## src/rtl/serial_magnitude_comparator_if.sv

```systemverilog
// Operand/result handshake bundle for the serial magnitude comparator.
// The master side supplies operands and consumes results; the slave side is the comparator.
interface serial_magnitude_comparator_if #(
    parameter int WIDTH = 8,
    parameter int DIGIT = 2
);
    localparam int SW = $clog2(WIDTH / DIGIT) + 1;

    logic             in_valid;
    logic             in_ready;
    logic [WIDTH-1:0] x;
    logic [WIDTH-1:0] y;
    logic             is_signed;
    logic             out_valid;
    logic             out_ready;
    logic             eq;
    logic             gt;
    logic             lt;
    logic [SW-1:0]    steps;

    modport master (
        output in_valid, x, y, is_signed, out_ready,
        input  in_ready, out_valid, eq, gt, lt, steps
    );

    modport slave (
        input  in_valid, x, y, is_signed, out_ready,
        output in_ready, out_valid, eq, gt, lt, steps
    );
endinterface

```

## src/rtl/serial_magnitude_comparator.sv

```systemverilog
// Multi-cycle magnitude comparator: walks DIGIT bits per clock, MS digit first,
// keeping the eq/gt/lt cascade in registers, with optional early termination.
module serial_magnitude_comparator #(
    parameter int WIDTH      = 8,
    parameter int DIGIT      = 2,
    parameter bit EARLY_EXIT = 1'b1
) (
    input  logic                        clk,
    input  logic                        rst_n,
    serial_magnitude_comparator_if.slave bus
);
    localparam int NDIG = WIDTH / DIGIT;
    localparam int SW   = $clog2(NDIG) + 1;
    localparam logic [WIDTH-1:0] MSB_MASK = WIDTH'(1) << (WIDTH - 1);
    localparam logic [SW-1:0]    LAST_IDX = SW'(NDIG - 1);

    if (WIDTH % DIGIT != 0) begin : g_width_check
        $error("serial_magnitude_comparator: WIDTH must be a multiple of DIGIT");
    end

    typedef enum logic [1:0] {
        IDLE,
        COMPARE,
        DONE
    } state_t;

    state_t           state_q, state_d;
    logic [WIDTH-1:0] x_q, x_d;
    logic [WIDTH-1:0] y_q, y_d;
    logic [SW-1:0]    cnt_q, cnt_d;
    logic             ceq_q, ceq_d;
    logic             cgt_q, cgt_d;
    logic             clt_q, clt_d;
    logic             eq_q, eq_d;
    logic             gt_q, gt_d;
    logic             lt_q, lt_d;
    logic [SW-1:0]    steps_q, steps_d;

    logic [DIGIT-1:0] xd, yd;
    logic             step_eq, step_gt, step_lt;
    logic             finish;

    // State, operand shift registers, cascade and result registers
    always_ff @(posedge clk or negedge rst_n) begin
        if (!rst_n) begin
            state_q <= IDLE;
            x_q     <= '0;
            y_q     <= '0;
            cnt_q   <= '0;
            ceq_q   <= 1'b0;
            cgt_q   <= 1'b0;
            clt_q   <= 1'b0;
            eq_q    <= 1'b0;
            gt_q    <= 1'b0;
            lt_q    <= 1'b0;
            steps_q <= '0;
        end else begin
            state_q <= state_d;
            x_q     <= x_d;
            y_q     <= y_d;
            cnt_q   <= cnt_d;
            ceq_q   <= ceq_d;
            cgt_q   <= cgt_d;
            clt_q   <= clt_d;
            eq_q    <= eq_d;
            gt_q    <= gt_d;
            lt_q    <= lt_d;
            steps_q <= steps_d;
        end
    end

    // Next-state, digit cascade update and result capture
    always_comb begin
        state_d = state_q;
        x_d     = x_q;
        y_d     = y_q;
        cnt_d   = cnt_q;
        ceq_d   = ceq_q;
        cgt_d   = cgt_q;
        clt_d   = clt_q;
        eq_d    = eq_q;
        gt_d    = gt_q;
        lt_d    = lt_q;
        steps_d = steps_q;

        // Operands are shifted left each step, so the current digit is always on top.
        xd = x_q[WIDTH-1 -: DIGIT];
        yd = y_q[WIDTH-1 -: DIGIT];

        // Once the cascade is decided it is held.
        step_eq = ceq_q ? (xd == yd) : 1'b0;
        step_gt = ceq_q ? (xd > yd)  : cgt_q;
        step_lt = ceq_q ? (xd < yd)  : clt_q;
        finish  = (EARLY_EXIT && !step_eq) || (cnt_q == LAST_IDX);

        case (state_q)
            IDLE: begin
                if (bus.in_valid) begin
                    // Signed compare: flipping the sign bit once at latch time makes
                    // two's complement order match unsigned order for every digit.
                    x_d     = bus.x ^ (bus.is_signed ? MSB_MASK : '0);
                    y_d     = bus.y ^ (bus.is_signed ? MSB_MASK : '0);
                    cnt_d   = '0;
                    ceq_d   = 1'b1;
                    cgt_d   = 1'b0;
                    clt_d   = 1'b0;
                    state_d = COMPARE;
                end
            end
            COMPARE: begin
                ceq_d = step_eq;
                cgt_d = step_gt;
                clt_d = step_lt;
                x_d   = x_q << DIGIT;
                y_d   = y_q << DIGIT;
                cnt_d = cnt_q + 1'b1;
                if (finish) begin
                    eq_d    = step_eq;
                    gt_d    = step_gt;
                    lt_d    = step_lt;
                    steps_d = cnt_q + 1'b1;
                    state_d = DONE;
                end
            end
            DONE: begin
                if (bus.out_ready) begin
                    state_d = IDLE;
                end
            end
            default: state_d = IDLE;
        endcase
    end

    assign bus.in_ready  = (state_q == IDLE);
    assign bus.out_valid = (state_q == DONE);
    assign bus.eq        = eq_q;
    assign bus.gt        = gt_q;
    assign bus.lt        = lt_q;
    assign bus.steps     = steps_q;
endmodule

```

## src/flat_wrapper.sv

```systemverilog
// flat-port wrapper written by rule: the top's interface ports become plain ports
module serial_magnitude_comparator_flat 
#(
    parameter int WIDTH      = 8,
    parameter int DIGIT      = 2,
    parameter bit EARLY_EXIT = 1'b1
)
  (clk, rst_n, bus_in_valid, bus_x, bus_y, bus_is_signed, bus_out_ready, bus_in_ready, bus_out_valid, bus_eq, bus_gt, bus_lt, bus_steps);
  serial_magnitude_comparator_if #(.WIDTH(WIDTH), .DIGIT(DIGIT)) bus_i ();
  input  logic clk;
  input  logic rst_n;
  input wire logic [$bits(bus_i.in_valid)-1:0] bus_in_valid;
  input wire logic [$bits(bus_i.x)-1:0] bus_x;
  input wire logic [$bits(bus_i.y)-1:0] bus_y;
  input wire logic [$bits(bus_i.is_signed)-1:0] bus_is_signed;
  input wire logic [$bits(bus_i.out_ready)-1:0] bus_out_ready;
  output wire logic [$bits(bus_i.in_ready)-1:0] bus_in_ready;
  output wire logic [$bits(bus_i.out_valid)-1:0] bus_out_valid;
  output wire logic [$bits(bus_i.eq)-1:0] bus_eq;
  output wire logic [$bits(bus_i.gt)-1:0] bus_gt;
  output wire logic [$bits(bus_i.lt)-1:0] bus_lt;
  output wire logic [$bits(bus_i.steps)-1:0] bus_steps;
  assign bus_i.in_valid = bus_in_valid;
  assign bus_i.x = bus_x;
  assign bus_i.y = bus_y;
  assign bus_i.is_signed = bus_is_signed;
  assign bus_i.out_ready = bus_out_ready;
  assign bus_in_ready = bus_i.in_ready;
  assign bus_out_valid = bus_i.out_valid;
  assign bus_eq = bus_i.eq;
  assign bus_gt = bus_i.gt;
  assign bus_lt = bus_i.lt;
  assign bus_steps = bus_i.steps;
  serial_magnitude_comparator #(.WIDTH(WIDTH), .DIGIT(DIGIT), .EARLY_EXIT(EARLY_EXIT)) u_core (.clk(clk), .rst_n(rst_n), .bus(bus_i));
endmodule
```

## config.mk

```make
export PLATFORM = ihp-sg13g2
export DESIGN_NAME = serial_magnitude_comparator_flat
export DESIGN_NICKNAME = d
export VERILOG_FILES = /design/src/rtl/serial_magnitude_comparator_if.sv /design/src/rtl/serial_magnitude_comparator.sv /design/src/flat_wrapper.sv
export SDC_FILE = /design/constraint.sdc
export NUM_CORES = 1
export LEC_CHECK = 0
export ABC_AREA = 1
export BUFFER_PORTS_ARGS = -buffer_cell sg13g2_buf_2
export CORE_MARGIN = 35
export CORE_UTILIZATION = 50
export CTS_CLUSTER_SIZE = 7
export DETAILED_ROUTE_END_ITERATION = 10
export GPL_ROUTABILITY_DRIVEN = 1
export MAX_ROUTING_LAYER = Metal4
export PLACE_DENSITY = 0.82
export SYNTH_ARGS = -nofsm -noshare
export SYNTH_HDL_FRONTEND = slang
export SYNTH_SLANG_ARGS = --single-unit
```

## constraint.sdc

```tcl
create_clock -name clk -period 1.2 [get_ports clk]
set_input_delay 0.12 -clock clk [delete_from_list [all_inputs] [get_ports clk]]
set_output_delay 0.12 -clock clk [all_outputs]
set_load 0.02 [all_outputs]
```

==> impl_metrics.env, run 1 <==
export IMPL_synth_nets=189
export IMPL_tns_ns=0
export IMPL_initialDrtViolationCount=42
export IMPL_synth_seq_cells=30
export IMPL_post_route_worst_setup_slack_ns=0.195
export IMPL_drt_wl_total_mm=5.01
export IMPL_start_util=0.534
export IMPL_grt_start_max_net_pins=9
export IMPL_power_share_clock=0.135
export IMPL_final_core_utilization=0.618
export IMPL_worstSkewPairLatency_ns=0.22
export IMPL_static_leakage_uw=0.135
export IMPL_start_kind="flip-flop"
export IMPL_metal2Wirelength_mm=2.76
export IMPL_wl_per_cell_um=23.4
export IMPL_drive_gt1_frac=0.210
export IMPL_worst_hold_path_type="input pin to flip-flop"
export IMPL_h_tree_depth=3
export IMPL_grt_util_all_layers=0.0482
export IMPL_power_spent_charging_and_discharging_nets_uw=1110
export IMPL_numPortBuffers=28
export IMPL_type_of_the_setup_path_with_the_least_slack="flip-flop to flip-flop"
export IMPL_clk_path_buf_depth=2
export IMPL_floorplan_die_height_um=142
export IMPL_timing_fmax_mhz=995
export IMPL_final_hold_viol_count=0
export IMPL_regArea_um2=1470
export IMPL_num_io_pins=29
export IMPL_gp_routability_congestion=0.638
export IMPL_cts_made_buffers=9
export IMPL_post_synth_xor_area_fraction=0.0167
export IMPL_dr_wl_metal4_um=94
export IMPL_worst_path_max_delay_cell="sg13g2_dfrbpq_1"
export IMPL_route_vias_total=1186
export IMPL_timing_hold_ws_ns=0.0785
export IMPL_grt_pass1_wl_mm=7.60
export IMPL_synth_comb_area_leader="simple AND/OR/NAND/NOR gates"
export IMPL_fin_nets=235
export IMPL_data_required_time_of_the_worst_path_ns=1.29
export IMPL_swShare=0.292
export IMPL_cp_startpoint="u_core.state_q[0]"
export IMPL_crit_path_end_kind="flip-flop"
export IMPL_post_cts_resize_count=0
export IMPL_areaGrowthSynthToFinish_pct=15.8
export IMPL_final_antenna_net_count=0
export IMPL_die_width_um=142
export IMPL_dp_hpwl_mm=3.99
export IMPL_r2r_start="u_core.state_q[0]"
export IMPL_slew_viol_final=0
export IMPL_core_um2=4900
export IMPL_cts_root_buffer_cell="sg13g2_buf_4"
export IMPL_p_comb_frac=0.304
export IMPL_worstMarginPinSlew_ns=0.219
export IMPL_clock_transition_at_path_regs_ns=0.04
export IMPL_firstDrtPassIters=4
export IMPL_vdd_ir_drop_worst_v=0.0150
export IMPL_final_min_period_over_clock_period=0.837
export IMPL_final_setup_viol_count=0
export IMPL_finalCriticalPeriod_ns=1.00
export IMPL_antenna_cells_inserted=0
export IMPL_power_share_sequential=0.562
export IMPL_fraction_of_the_mapped_netlist_area_in_compound_gates=0.132
export IMPL_unrepaired_setup_endpoints_after_global_routing="false"
export IMPL_crit_path_cell_trace="inv_1, nor2_1, buf_2, buf_1, nand2b_1, o21ai_1, a21oi_1"
export IMPL_synth_warning_count=1
export IMPL_vias_in_the_first_global_route=1219
export IMPL_syn_cell_area_um2=2610
export IMPL_power_per_cell_area_nw_per_um2=1260
export IMPL_post_synth_and_or_nand_nor_area_fraction=0.211
export IMPL_tapcells_inserted=0
export IMPL_dpl_worst_slack_ns=0.211
export IMPL_max_slew_margin=0.913
export IMPL_die_area_um2=20300
export IMPL_postCtsSetupBuffers=0
export IMPL_hold_path_startpoint="bus_x[0]"
export IMPL_synthesis_area_per_instance_um2=15.6
export IMPL_grt_remaining_overflow=0
export IMPL_multiInputGateArea_um2=940
export IMPL_remaining_routing_drc_violations=0
export IMPL_clock_skew_ns=0.00839
export IMPL_postSynthCellCount=168
export IMPL_ys_seq_area_frac=0.562
export IMPL_muxShareOfSynthArea=0
export IMPL_count_of_filler_cells_inserted_in_the_layout=255
export IMPL_internal_portion_of_total_power_uw=2700
export IMPL_worst_path_max_fanout=8
export IMPL_number_of_rows_in_the_core_area=18
export IMPL_outcome="completed"
export IMPL_cts_tree="done"
export IMPL_detail_route_vias_per_cell=5.54
export IMPL_timing_max_cap_violations=0
export IMPL_yosysUniqueCellTypes=16
export IMPL_fanout_violations=0
export IMPL_hold_buffers=0
export IMPL_clock_sinks=30
export IMPL_wl_metal3_mm=2.15
export IMPL_critPathMaxStageDelay_ns=0.21
export IMPL_grt_antenna_before_repair=0
export IMPL_arr_time_crit_path_ns=1.10
==> synthesized netlist by cell type, drive strengths merged <==
cell,instances,share of area
a21oi,13,0.045
nand3,9,0.031
nand2b,11,0.038
xor2,3,0.017
dfrbpq,30,0.56
nor2,12,0.036
inv,23,0.051
nand2,37,0.11
o21ai,25,0.087
buf,5,0.028
==> path summary, 6_finish.rpt <==
path                       slack (ns)                  end  cells after the start
min in group asynchronous        0.14        u_core.bus.lt                      1
min                              0.08        u_core.x_q[0]                      3
min reg2reg                      0.29  u_core.bus.steps[0]                      2
max in group asynchronous        0.76        u_core.y_q[7]                      2
max                              0.20        u_core.y_q[6]                      7
max reg2reg                      0.20        u_core.y_q[6]                      7
==> power groups by stage <==
stage	sequential [uW]	clock, uW	combinational (uW)
global route	2170	570	1300
global placement	2140	0	1110
finish	2140	513	1160
detailed placement	2150	0	1160
floorplan	2170	0	810
CTS	2140	523	1170
==> layout make-up <==
cell class,count,area share
Sequential cell,30,0.485
Timing Repair Buffer,40,0.114
Multi-Input combinational cell,110,0.310
Clock buffer,9,0.0431
Clock inverter,2,0.00359
Inverter,23,0.0437
==> placed cells by master, fill, tap and decap left out, types with 2 or more instances in the layout <==
cell             instances
sg13g2_nand2_1          35
sg13g2_buf_2            30
sg13g2_dfrbpq_1         30
sg13g2_o21ai_1          25
sg13g2_inv_1            23
sg13g2_a21oi_1          13
sg13g2_nand2b_1         11
sg13g2_nor2_1           10
sg13g2_buf_1            10
sg13g2_nand3_1           9
sg13g2_buf_4             9
sg13g2_xor2_1            3
sg13g2_nand2_2           2
sg13g2_nor2_2            2
==> registers in the layout (all words and copies together), names as in the netlist <==
| register | flops |
|---|---|
| u_core.cgt_q | 1 |
| u_core.y_q | 8 |
| u_core.bus.steps | 3 |
| u_core.ceq_q | 1 |
| u_core.bus.lt | 1 |
| u_core.bus.eq | 1 |
| u_core.cnt_q | 3 |
| u_core.bus.gt | 1 |
| u_core.x_q | 8 |
| u_core.clt_q | 1 |
| u_core.state_q | 2 |
==> per-stage QoR <==
| step | cell area, um^2 | instances | total power [uW] |
|---|---|---|---|
| 5_1_grt | 3030 | 214 | 4040 |
| 4_1_cts | 3030 | 214 | 3840 |
| 6_report | 3030 | 214 | 3810 |
| 3_5_place_dp | 2890 | 203 | 3310 |
| 3_3_place_gp | 2890 | 203 | 3250 |
| 2_1_floorplan | 2610 | 168 | 2980 |
==> layer usage <==
metal   global-route usage  vias to the layer above  part of all wire
Metal4                   0                        0             0.019
Metal3              0.0547                       29              0.43
Metal5                   -                        -                 0
Metal2              0.0881                      514              0.55
Metal1                   -                      643                 -
==> cells by family after synthesis <==
kind of cell / after synthesis
and+or+nand+nor: 69
AOI/OAI and AO/OA: 38
DFF: 30
buffers and inverters: 28
xor gates and xnor gates: 3
==> worst max-delay path, delay by kind of cell (launching register included) <==
kind	cells	cell delay, ns
compound gates	2	0.14
flops	1	0.21
buf+inv	3	0.35
simple gates	2	0.17
(Power assumes the default switching activity.)
==> run 2: changes to the inputs <==
==> constraint.sdc (replaced) <==
create_clock -name clk -period 1 [get_ports clk]
set_input_delay 0.1 -clock clk [delete_from_list [all_inputs] [get_ports clk]]
set_output_delay 0.1 -clock clk [all_outputs]
set_load 0.02 [all_outputs]
==> run 2 against run 1 <==
Compared with the run above:
- flip-flop and latch count unchanged
- via count increased by 5.3%
- clock skew decreased by 0.0041 ns
- critical path type unchanged
- largest cell class unchanged
==> impl_metrics.env, run 2 (synthesis gave the netlist of run 1 again) <==
export IMPL_outcome="completed"
export IMPL_slew_viol_final=0
export IMPL_crit_path_end_kind="flip-flop"
export IMPL_vias_in_the_first_global_route=1278
export IMPL_firstDrtPassIters=4
export IMPL_start_kind="flip-flop"
export IMPL_grt_start_max_net_pins=9
export IMPL_final_hold_viol_count=0
export IMPL_vdd_ir_drop_worst_v=0.00877
export IMPL_unrepaired_setup_endpoints_after_global_routing="false"
export IMPL_tns_ns=0
export IMPL_worstMarginPinSlew_ns=0.240
export IMPL_power_per_cell_area_nw_per_um2=1510
export IMPL_wl_per_cell_um=24.2
export IMPL_timing_hold_ws_ns=0.0625
export IMPL_design_power_total_uw=4680
export IMPL_grt_util_all_layers=0.0521
export IMPL_timing_max_cap_violations=0
export IMPL_start_util=0.534
export IMPL_crit_reg2reg_capture="u_core.bus.steps[0]"
export IMPL_worst_hold_path_type="input pin to flip-flop"
export IMPL_grt_pass1_wl_mm=8.23
export IMPL_core_um2=4900
export IMPL_final_antenna_net_count=0
export IMPL_dp_hpwl_mm=4.26
export IMPL_clock_skew_ns=0.00430
export IMPL_cts_root_buffer_cell="sg13g2_buf_4"
export IMPL_reg_top3="u_core.x_q x8, u_core.y_q x8"
export IMPL_timing_reg2reg_worst_path_depth=8
export IMPL_fanout_violations=0
export IMPL_finalCriticalPeriod_ns=0.905
export IMPL_tapcells_inserted=0
export IMPL_arr_time_crit_path_ns=1.01
export IMPL_route_vias_total=1249
export IMPL_layout_cells_most_common="sg13g2_nand2_1"
export IMPL_clock_transition_at_path_regs_ns=0.04
export IMPL_grt_antenna_before_repair=0
export IMPL_remaining_routing_drc_violations=0
export IMPL_initialDrtViolationCount=76
export IMPL_fin_nets=243
export IMPL_cp_startpoint="u_core.x_q[6]"
export IMPL_gp_routability_congestion=0.631
export IMPL_final_setup_viol_count=0
export IMPL_r2r_start="u_core.x_q[6]"
export IMPL_most_frequent_cells_in_the_layout="sg13g2_nand2_1 (35), sg13g2_buf_2 (31), sg13g2_dfrbpq_1 (30)"
export IMPL_clk_path_buf_depth=2
export IMPL_floorplan_die_height_um=142
export IMPL_timing_fmax_mhz=1100
export IMPL_drt_wl_total_mm=5.37
export IMPL_worst_path_max_fanout=3
export IMPL_type_of_the_setup_path_with_the_least_slack="flip-flop to flip-flop"
export IMPL_reg2reg_setup_slack_ns=0.09
export IMPL_number_of_rows_in_the_core_area=18
export IMPL_data_required_time_of_the_worst_path_ns=1.10
export IMPL_clock_sinks=30
export IMPL_final_min_period_over_clock_period=0.905
export IMPL_cts_tree="done"
export IMPL_max_slew_margin=0.904
export IMPL_drive_gt1_frac=0.216
export IMPL_num_io_pins=29
export IMPL_die_area_um2=20300
export IMPL_hold_buffers=0
export IMPL_areaGrowthSynthToFinish_pct=18.5
export IMPL_numPortBuffers=28
export IMPL_crit_path_end="u_core.bus.steps[0]"
export IMPL_grt_remaining_overflow=0
export IMPL_antenna_cells_inserted=0
export IMPL_die_width_um=142
export IMPL_cts_made_buffers=9
export IMPL_static_leakage_uw=0.131
export IMPL_detail_route_vias_per_cell=5.63
export IMPL_worstSkewPairLatency_ns=0.22
export IMPL_h_tree_depth=3
## run 2: cell types whose count changed in the layout (fill, tap and decap cells not counted), sizes merged
cell / before / now
buf: 49 / 57
## run 2: layout make-up
cell class                 instances  area [um^2]
fill                             253         1800
sequential                        30         1470
multi-input combinational        110          943
timing repair buffer              48          412
inverter                          23          132
clock buffer                       9          131
clock inverter                     2         10.9
## run 2: repair_timing
action / CTS / global route
setup buffers: 0 / 4
resized for setup: 0 / 3
setup endpoints to repair: 0 / 9
hold endpoints to repair: 0 / 0
## run 2: worst min-delay path by stage
stage,startpoint,to,slack [ns],cells after the start
3_5_place_dp,u_core.bus.steps[1],u_core.bus.steps[1],0.28,2
4_1_cts,bus_x[0],u_core.x_q[0],0.06,3
6_report,bus_x[0],u_core.x_q[0],0.06,3
5_1_grt,bus_x[0],u_core.x_q[0],0.05,3
2_1_floorplan,rst_n,u_core.bus.eq,0.20,0
3_3_place_gp,bus_y[0],u_core.y_q[0],0.28,3
## run 2: where the power goes
group          internal, uW  switching [uW]  total [uW]
Sequential             2390             187        2570
Combinational           574             910        1480
Clock                   334             285         619
## run 2: through the flow
step            util  cell area (um^2)  setup slack, ns  std cells
3_5_place_dp   0.596              2920           0.0140        207
5_1_grt        0.633              3100           0.0152        222
4_1_cts        0.624              3060           0.0146        218
3_3_place_gp   0.596              2920           0.0955        207
6_report       0.633              3100           0.0948        222
2_1_floorplan      -              2610            0.142        168
## run 2: critical path, cell delays in order (launching register included)
cell and delay, ns:
sg13g2_dfrbpq_1 0.21, sg13g2_inv_1 0.04, sg13g2_nand2_1 0.04, sg13g2_nand2_2 0.06, sg13g2_nor2_2 0.08, sg13g2_nand3_1 0.13
sg13g2_buf_1 0.12, sg13g2_nand3_1 0.05, sg13g2_nand2_1 0.06
## run 2: routing by layer
layer | global-route usage | vias up | wire length (um)
Metal2 | 0.0945 | 552 | 2980
Metal4 | 0.00268 | 0 | 198
Metal1 | - | 668 | -
Metal5 | - | - | 0
Metal3 | 0.0575 | 29 | 2180
==> run 3: changes to the inputs <==
--- a/config.mk
+++ b/config.mk
@@ -9,6 +9,7 @@
 export BUFFER_PORTS_ARGS = -buffer_cell sg13g2_buf_2
 export CORE_MARGIN = 35
 export CORE_UTILIZATION = 50
+export CTS_BUF_LIST = sg13g2_buf_16
 export CTS_CLUSTER_SIZE = 7
 export DETAILED_ROUTE_END_ITERATION = 10
 export GPL_ROUTABILITY_DRIVEN = 1
==> run 3 against run 2 <==
Compared with the run above:
- critical path depth unchanged
- register-to-register slack got worse by 0.02 ns
- clock skew decreased by 0.0017 ns
- first-iteration DRC count decreased by 20%
- sequential power about the same
- design area rose by 9.0%
- combinational power about the same
- worst setup slack lost 0.018 ns
- largest power group unchanged
==> impl_metrics.env, run 3 (synthesis gave the netlist of run 1 again) <==
export IMPL_gp_routability_congestion=0.631
export IMPL_dpl_worst_slack_ns=0.0140
export IMPL_tns_ns=0
export IMPL_timing_fmax_mhz=1080
export IMPL_wl_per_cell_um=24.3
export IMPL_vias_in_the_first_global_route=1259
export IMPL_layout_cells_most_common="sg13g2_nand2_1"
export IMPL_firstDrtPassIters=4
export IMPL_static_leakage_uw=0.125
export IMPL_p_comb_frac=0.256
export IMPL_dp_hpwl_mm=4.26
export IMPL_grt_pass1_wl_mm=8.32
export IMPL_grt_util_all_layers=0.0520
export IMPL_count_of_filler_cells_inserted_in_the_layout=220
export IMPL_final_setup_viol_count=0
export IMPL_grt_antenna_before_repair=0
export IMPL_hold_depth=3
export IMPL_final_antenna_net_count=0
export IMPL_power_per_cell_area_nw_per_um2=1720
export IMPL_crit_path_end_kind="flip-flop"
export IMPL_swShare=0.265
export IMPL_arr_time_crit_path_ns=0.96
export IMPL_outcome="completed"
export IMPL_fin_nets=243
export IMPL_type_of_the_setup_path_with_the_least_slack="flip-flop to flip-flop"
export IMPL_numPortBuffers=28
export IMPL_vdd_ir_drop_worst_v=0.00761
export IMPL_remaining_routing_drc_violations=0
export IMPL_detail_route_vias_per_cell=5.74
export IMPL_final_hold_viol_count=0
export IMPL_unrepaired_setup_endpoints_after_global_routing="false"
export IMPL_worst_hold_path_type="input pin to flip-flop"
export IMPL_cts_made_buffers=9
export IMPL_route_vias_total=1275
export IMPL_floorplan_die_height_um=142
export IMPL_cts_root_buffer_cell="sg13g2_buf_16"
export IMPL_clock_transition_at_path_regs_ns=0.02
export IMPL_post_route_worst_setup_slack_ns=0.0768
export IMPL_multiInputGateArea_um2=943
export IMPL_clock_sinks=30
export IMPL_clk_path_buf_depth=2
export IMPL_timing_reg2reg_worst_path_depth=8
export IMPL_die_area_um2=20300
export IMPL_h_tree_depth=3
export IMPL_worstSkewPairLatency_ns=0.16
export IMPL_power_share_sequential=0.444
export IMPL_regArea_um2=1470
export IMPL_power_spent_charging_and_discharging_nets_uw=1540
export IMPL_start_util=0.534
export IMPL_power_share_clock=0.300
export IMPL_die_width_um=142
export IMPL_drt_wl_total_mm=5.39
export IMPL_fanout_violations=0
export IMPL_final_min_period_over_clock_period=0.923
export IMPL_cts_tree="done"
export IMPL_number_of_rows_in_the_core_area=18
export IMPL_antenna_cells_inserted=0
export IMPL_areaGrowthSynthToFinish_pct=29.1
export IMPL_slew_viol_final=0
export IMPL_grt_remaining_overflow=0
export IMPL_num_io_pins=29
export IMPL_reg_top3="u_core.x_q x8, u_core.y_q x8"
export IMPL_clock_skew_ns=0.00264
export IMPL_data_required_time_of_the_worst_path_ns=1.04
export IMPL_finalCriticalPeriod_ns=0.923
export IMPL_grt_start_max_net_pins=9
export IMPL_start_kind="flip-flop"
export IMPL_worst_path_max_fanout=3
export IMPL_initialDrtViolationCount=61
export IMPL_core_um2=4900
export IMPL_internal_portion_of_total_power_uw=4280
export IMPL_max_slew_margin=0.903
export IMPL_timing_max_cap_violations=0
export IMPL_worstMarginPinSlew_ns=0.243
export IMPL_tapcells_inserted=0
export IMPL_most_frequent_cells_in_the_layout="sg13g2_nand2_1 (35), sg13g2_buf_2 (31), sg13g2_dfrbpq_1 (30)"
export IMPL_drive_gt1_frac=0.216
==> run 3: metal layers <==
| metal | wire [um] | GRT usage | vias up | share of wire |
|---|---|---|---|---|
| Metal4 | 227 | 0.00201 | 0 | 0.042 |
| Metal2 | 2990 | 0.0986 | 559 | 0.56 |
| Metal3 | 2170 | 0.0547 | 45 | 0.40 |
| Metal5 | 0 | - | - | 0 |
| Metal1 | - | - | 671 | - |
==> run 3: stage by stage <==
| step | cells | hold WS (ns) | cell area (um^2) | util | total power [uW] |
|---|---|---|---|---|---|
| global route | 222 | 0.128 | 3380 | 0.689 | 6100 |
| CTS | 218 | 0.123 | 3340 | 0.681 | 5800 |
| finish | 222 | 0.128 | 3380 | 0.689 | 5820 |
| floorplan | 168 | 0.197 | 2610 | - | 3570 |
| detailed placement | 207 | 0.282 | 2920 | 0.596 | 4020 |
| global placement | 207 | 0.275 | 2920 | 0.596 | 3940 |
==> run 3: final timing paths <==
| check | slack (ns) | startpoint | end |
|---|---|---|---|
| hold reg to reg | 0.28 | u_core.bus.steps[1] | u_core.bus.steps[1] |
| min in group asynchronous | 0.17 | rst_n | u_core.cnt_q[1] |
| max in group asynchronous | 0.52 | rst_n | u_core.y_q[5] |
| setup reg to reg | 0.08 | u_core.x_q[6] | u_core.bus.steps[0] |
| hold / removal | 0.13 | bus_x[1] | u_core.x_q[1] |
| setup / recovery | 0.08 | u_core.x_q[6] | u_core.bus.steps[0] |
==> run 3: repair_timing <==
action / CTS / global route
hold buffers: 0 / 0
resized for setup: 0 / 3
setup endpoints to repair: 0 / 10
setup buffers: 0 / 4
==> run 3: power by group through the flow <==
| stage | logic, uW | registers (uW) | clock network, uW |
|---|---|---|---|
| 3_5_place_dp | 1430 | 2590 | 0 |
| 2_1_floorplan | 972 | 2600 | 0 |
| 4_1_cts | 1460 | 2580 | 1760 |
| 3_3_place_gp | 1370 | 2570 | 0 |
| 5_1_grt | 1660 | 2620 | 1820 |
| 6_report | 1490 | 2580 | 1750 |
==> run 3: area by class of cell <==
| type | instances | area share |
|---|---|---|
| clock buffer | 9 | 0.121 |
| clock inverter | 2 | 0.00322 |
| inverter | 23 | 0.0392 |
| multi-input combinational | 110 | 0.279 |
| sequential | 30 | 0.435 |
| timing repair buffer | 48 | 0.122 |
==> run 3: worst max-delay path, stage by stage, from the launching register on <==
cell	delay, ns
sg13g2_dfrbpq_1	0.20
sg13g2_inv_1	0.04
sg13g2_nand2_1	0.06
sg13g2_nand2_2	0.06
sg13g2_nor2_2	0.08
sg13g2_nand3_1	0.13
sg13g2_buf_1	0.12
sg13g2_nand3_1	0.05
sg13g2_nand2_1	0.06
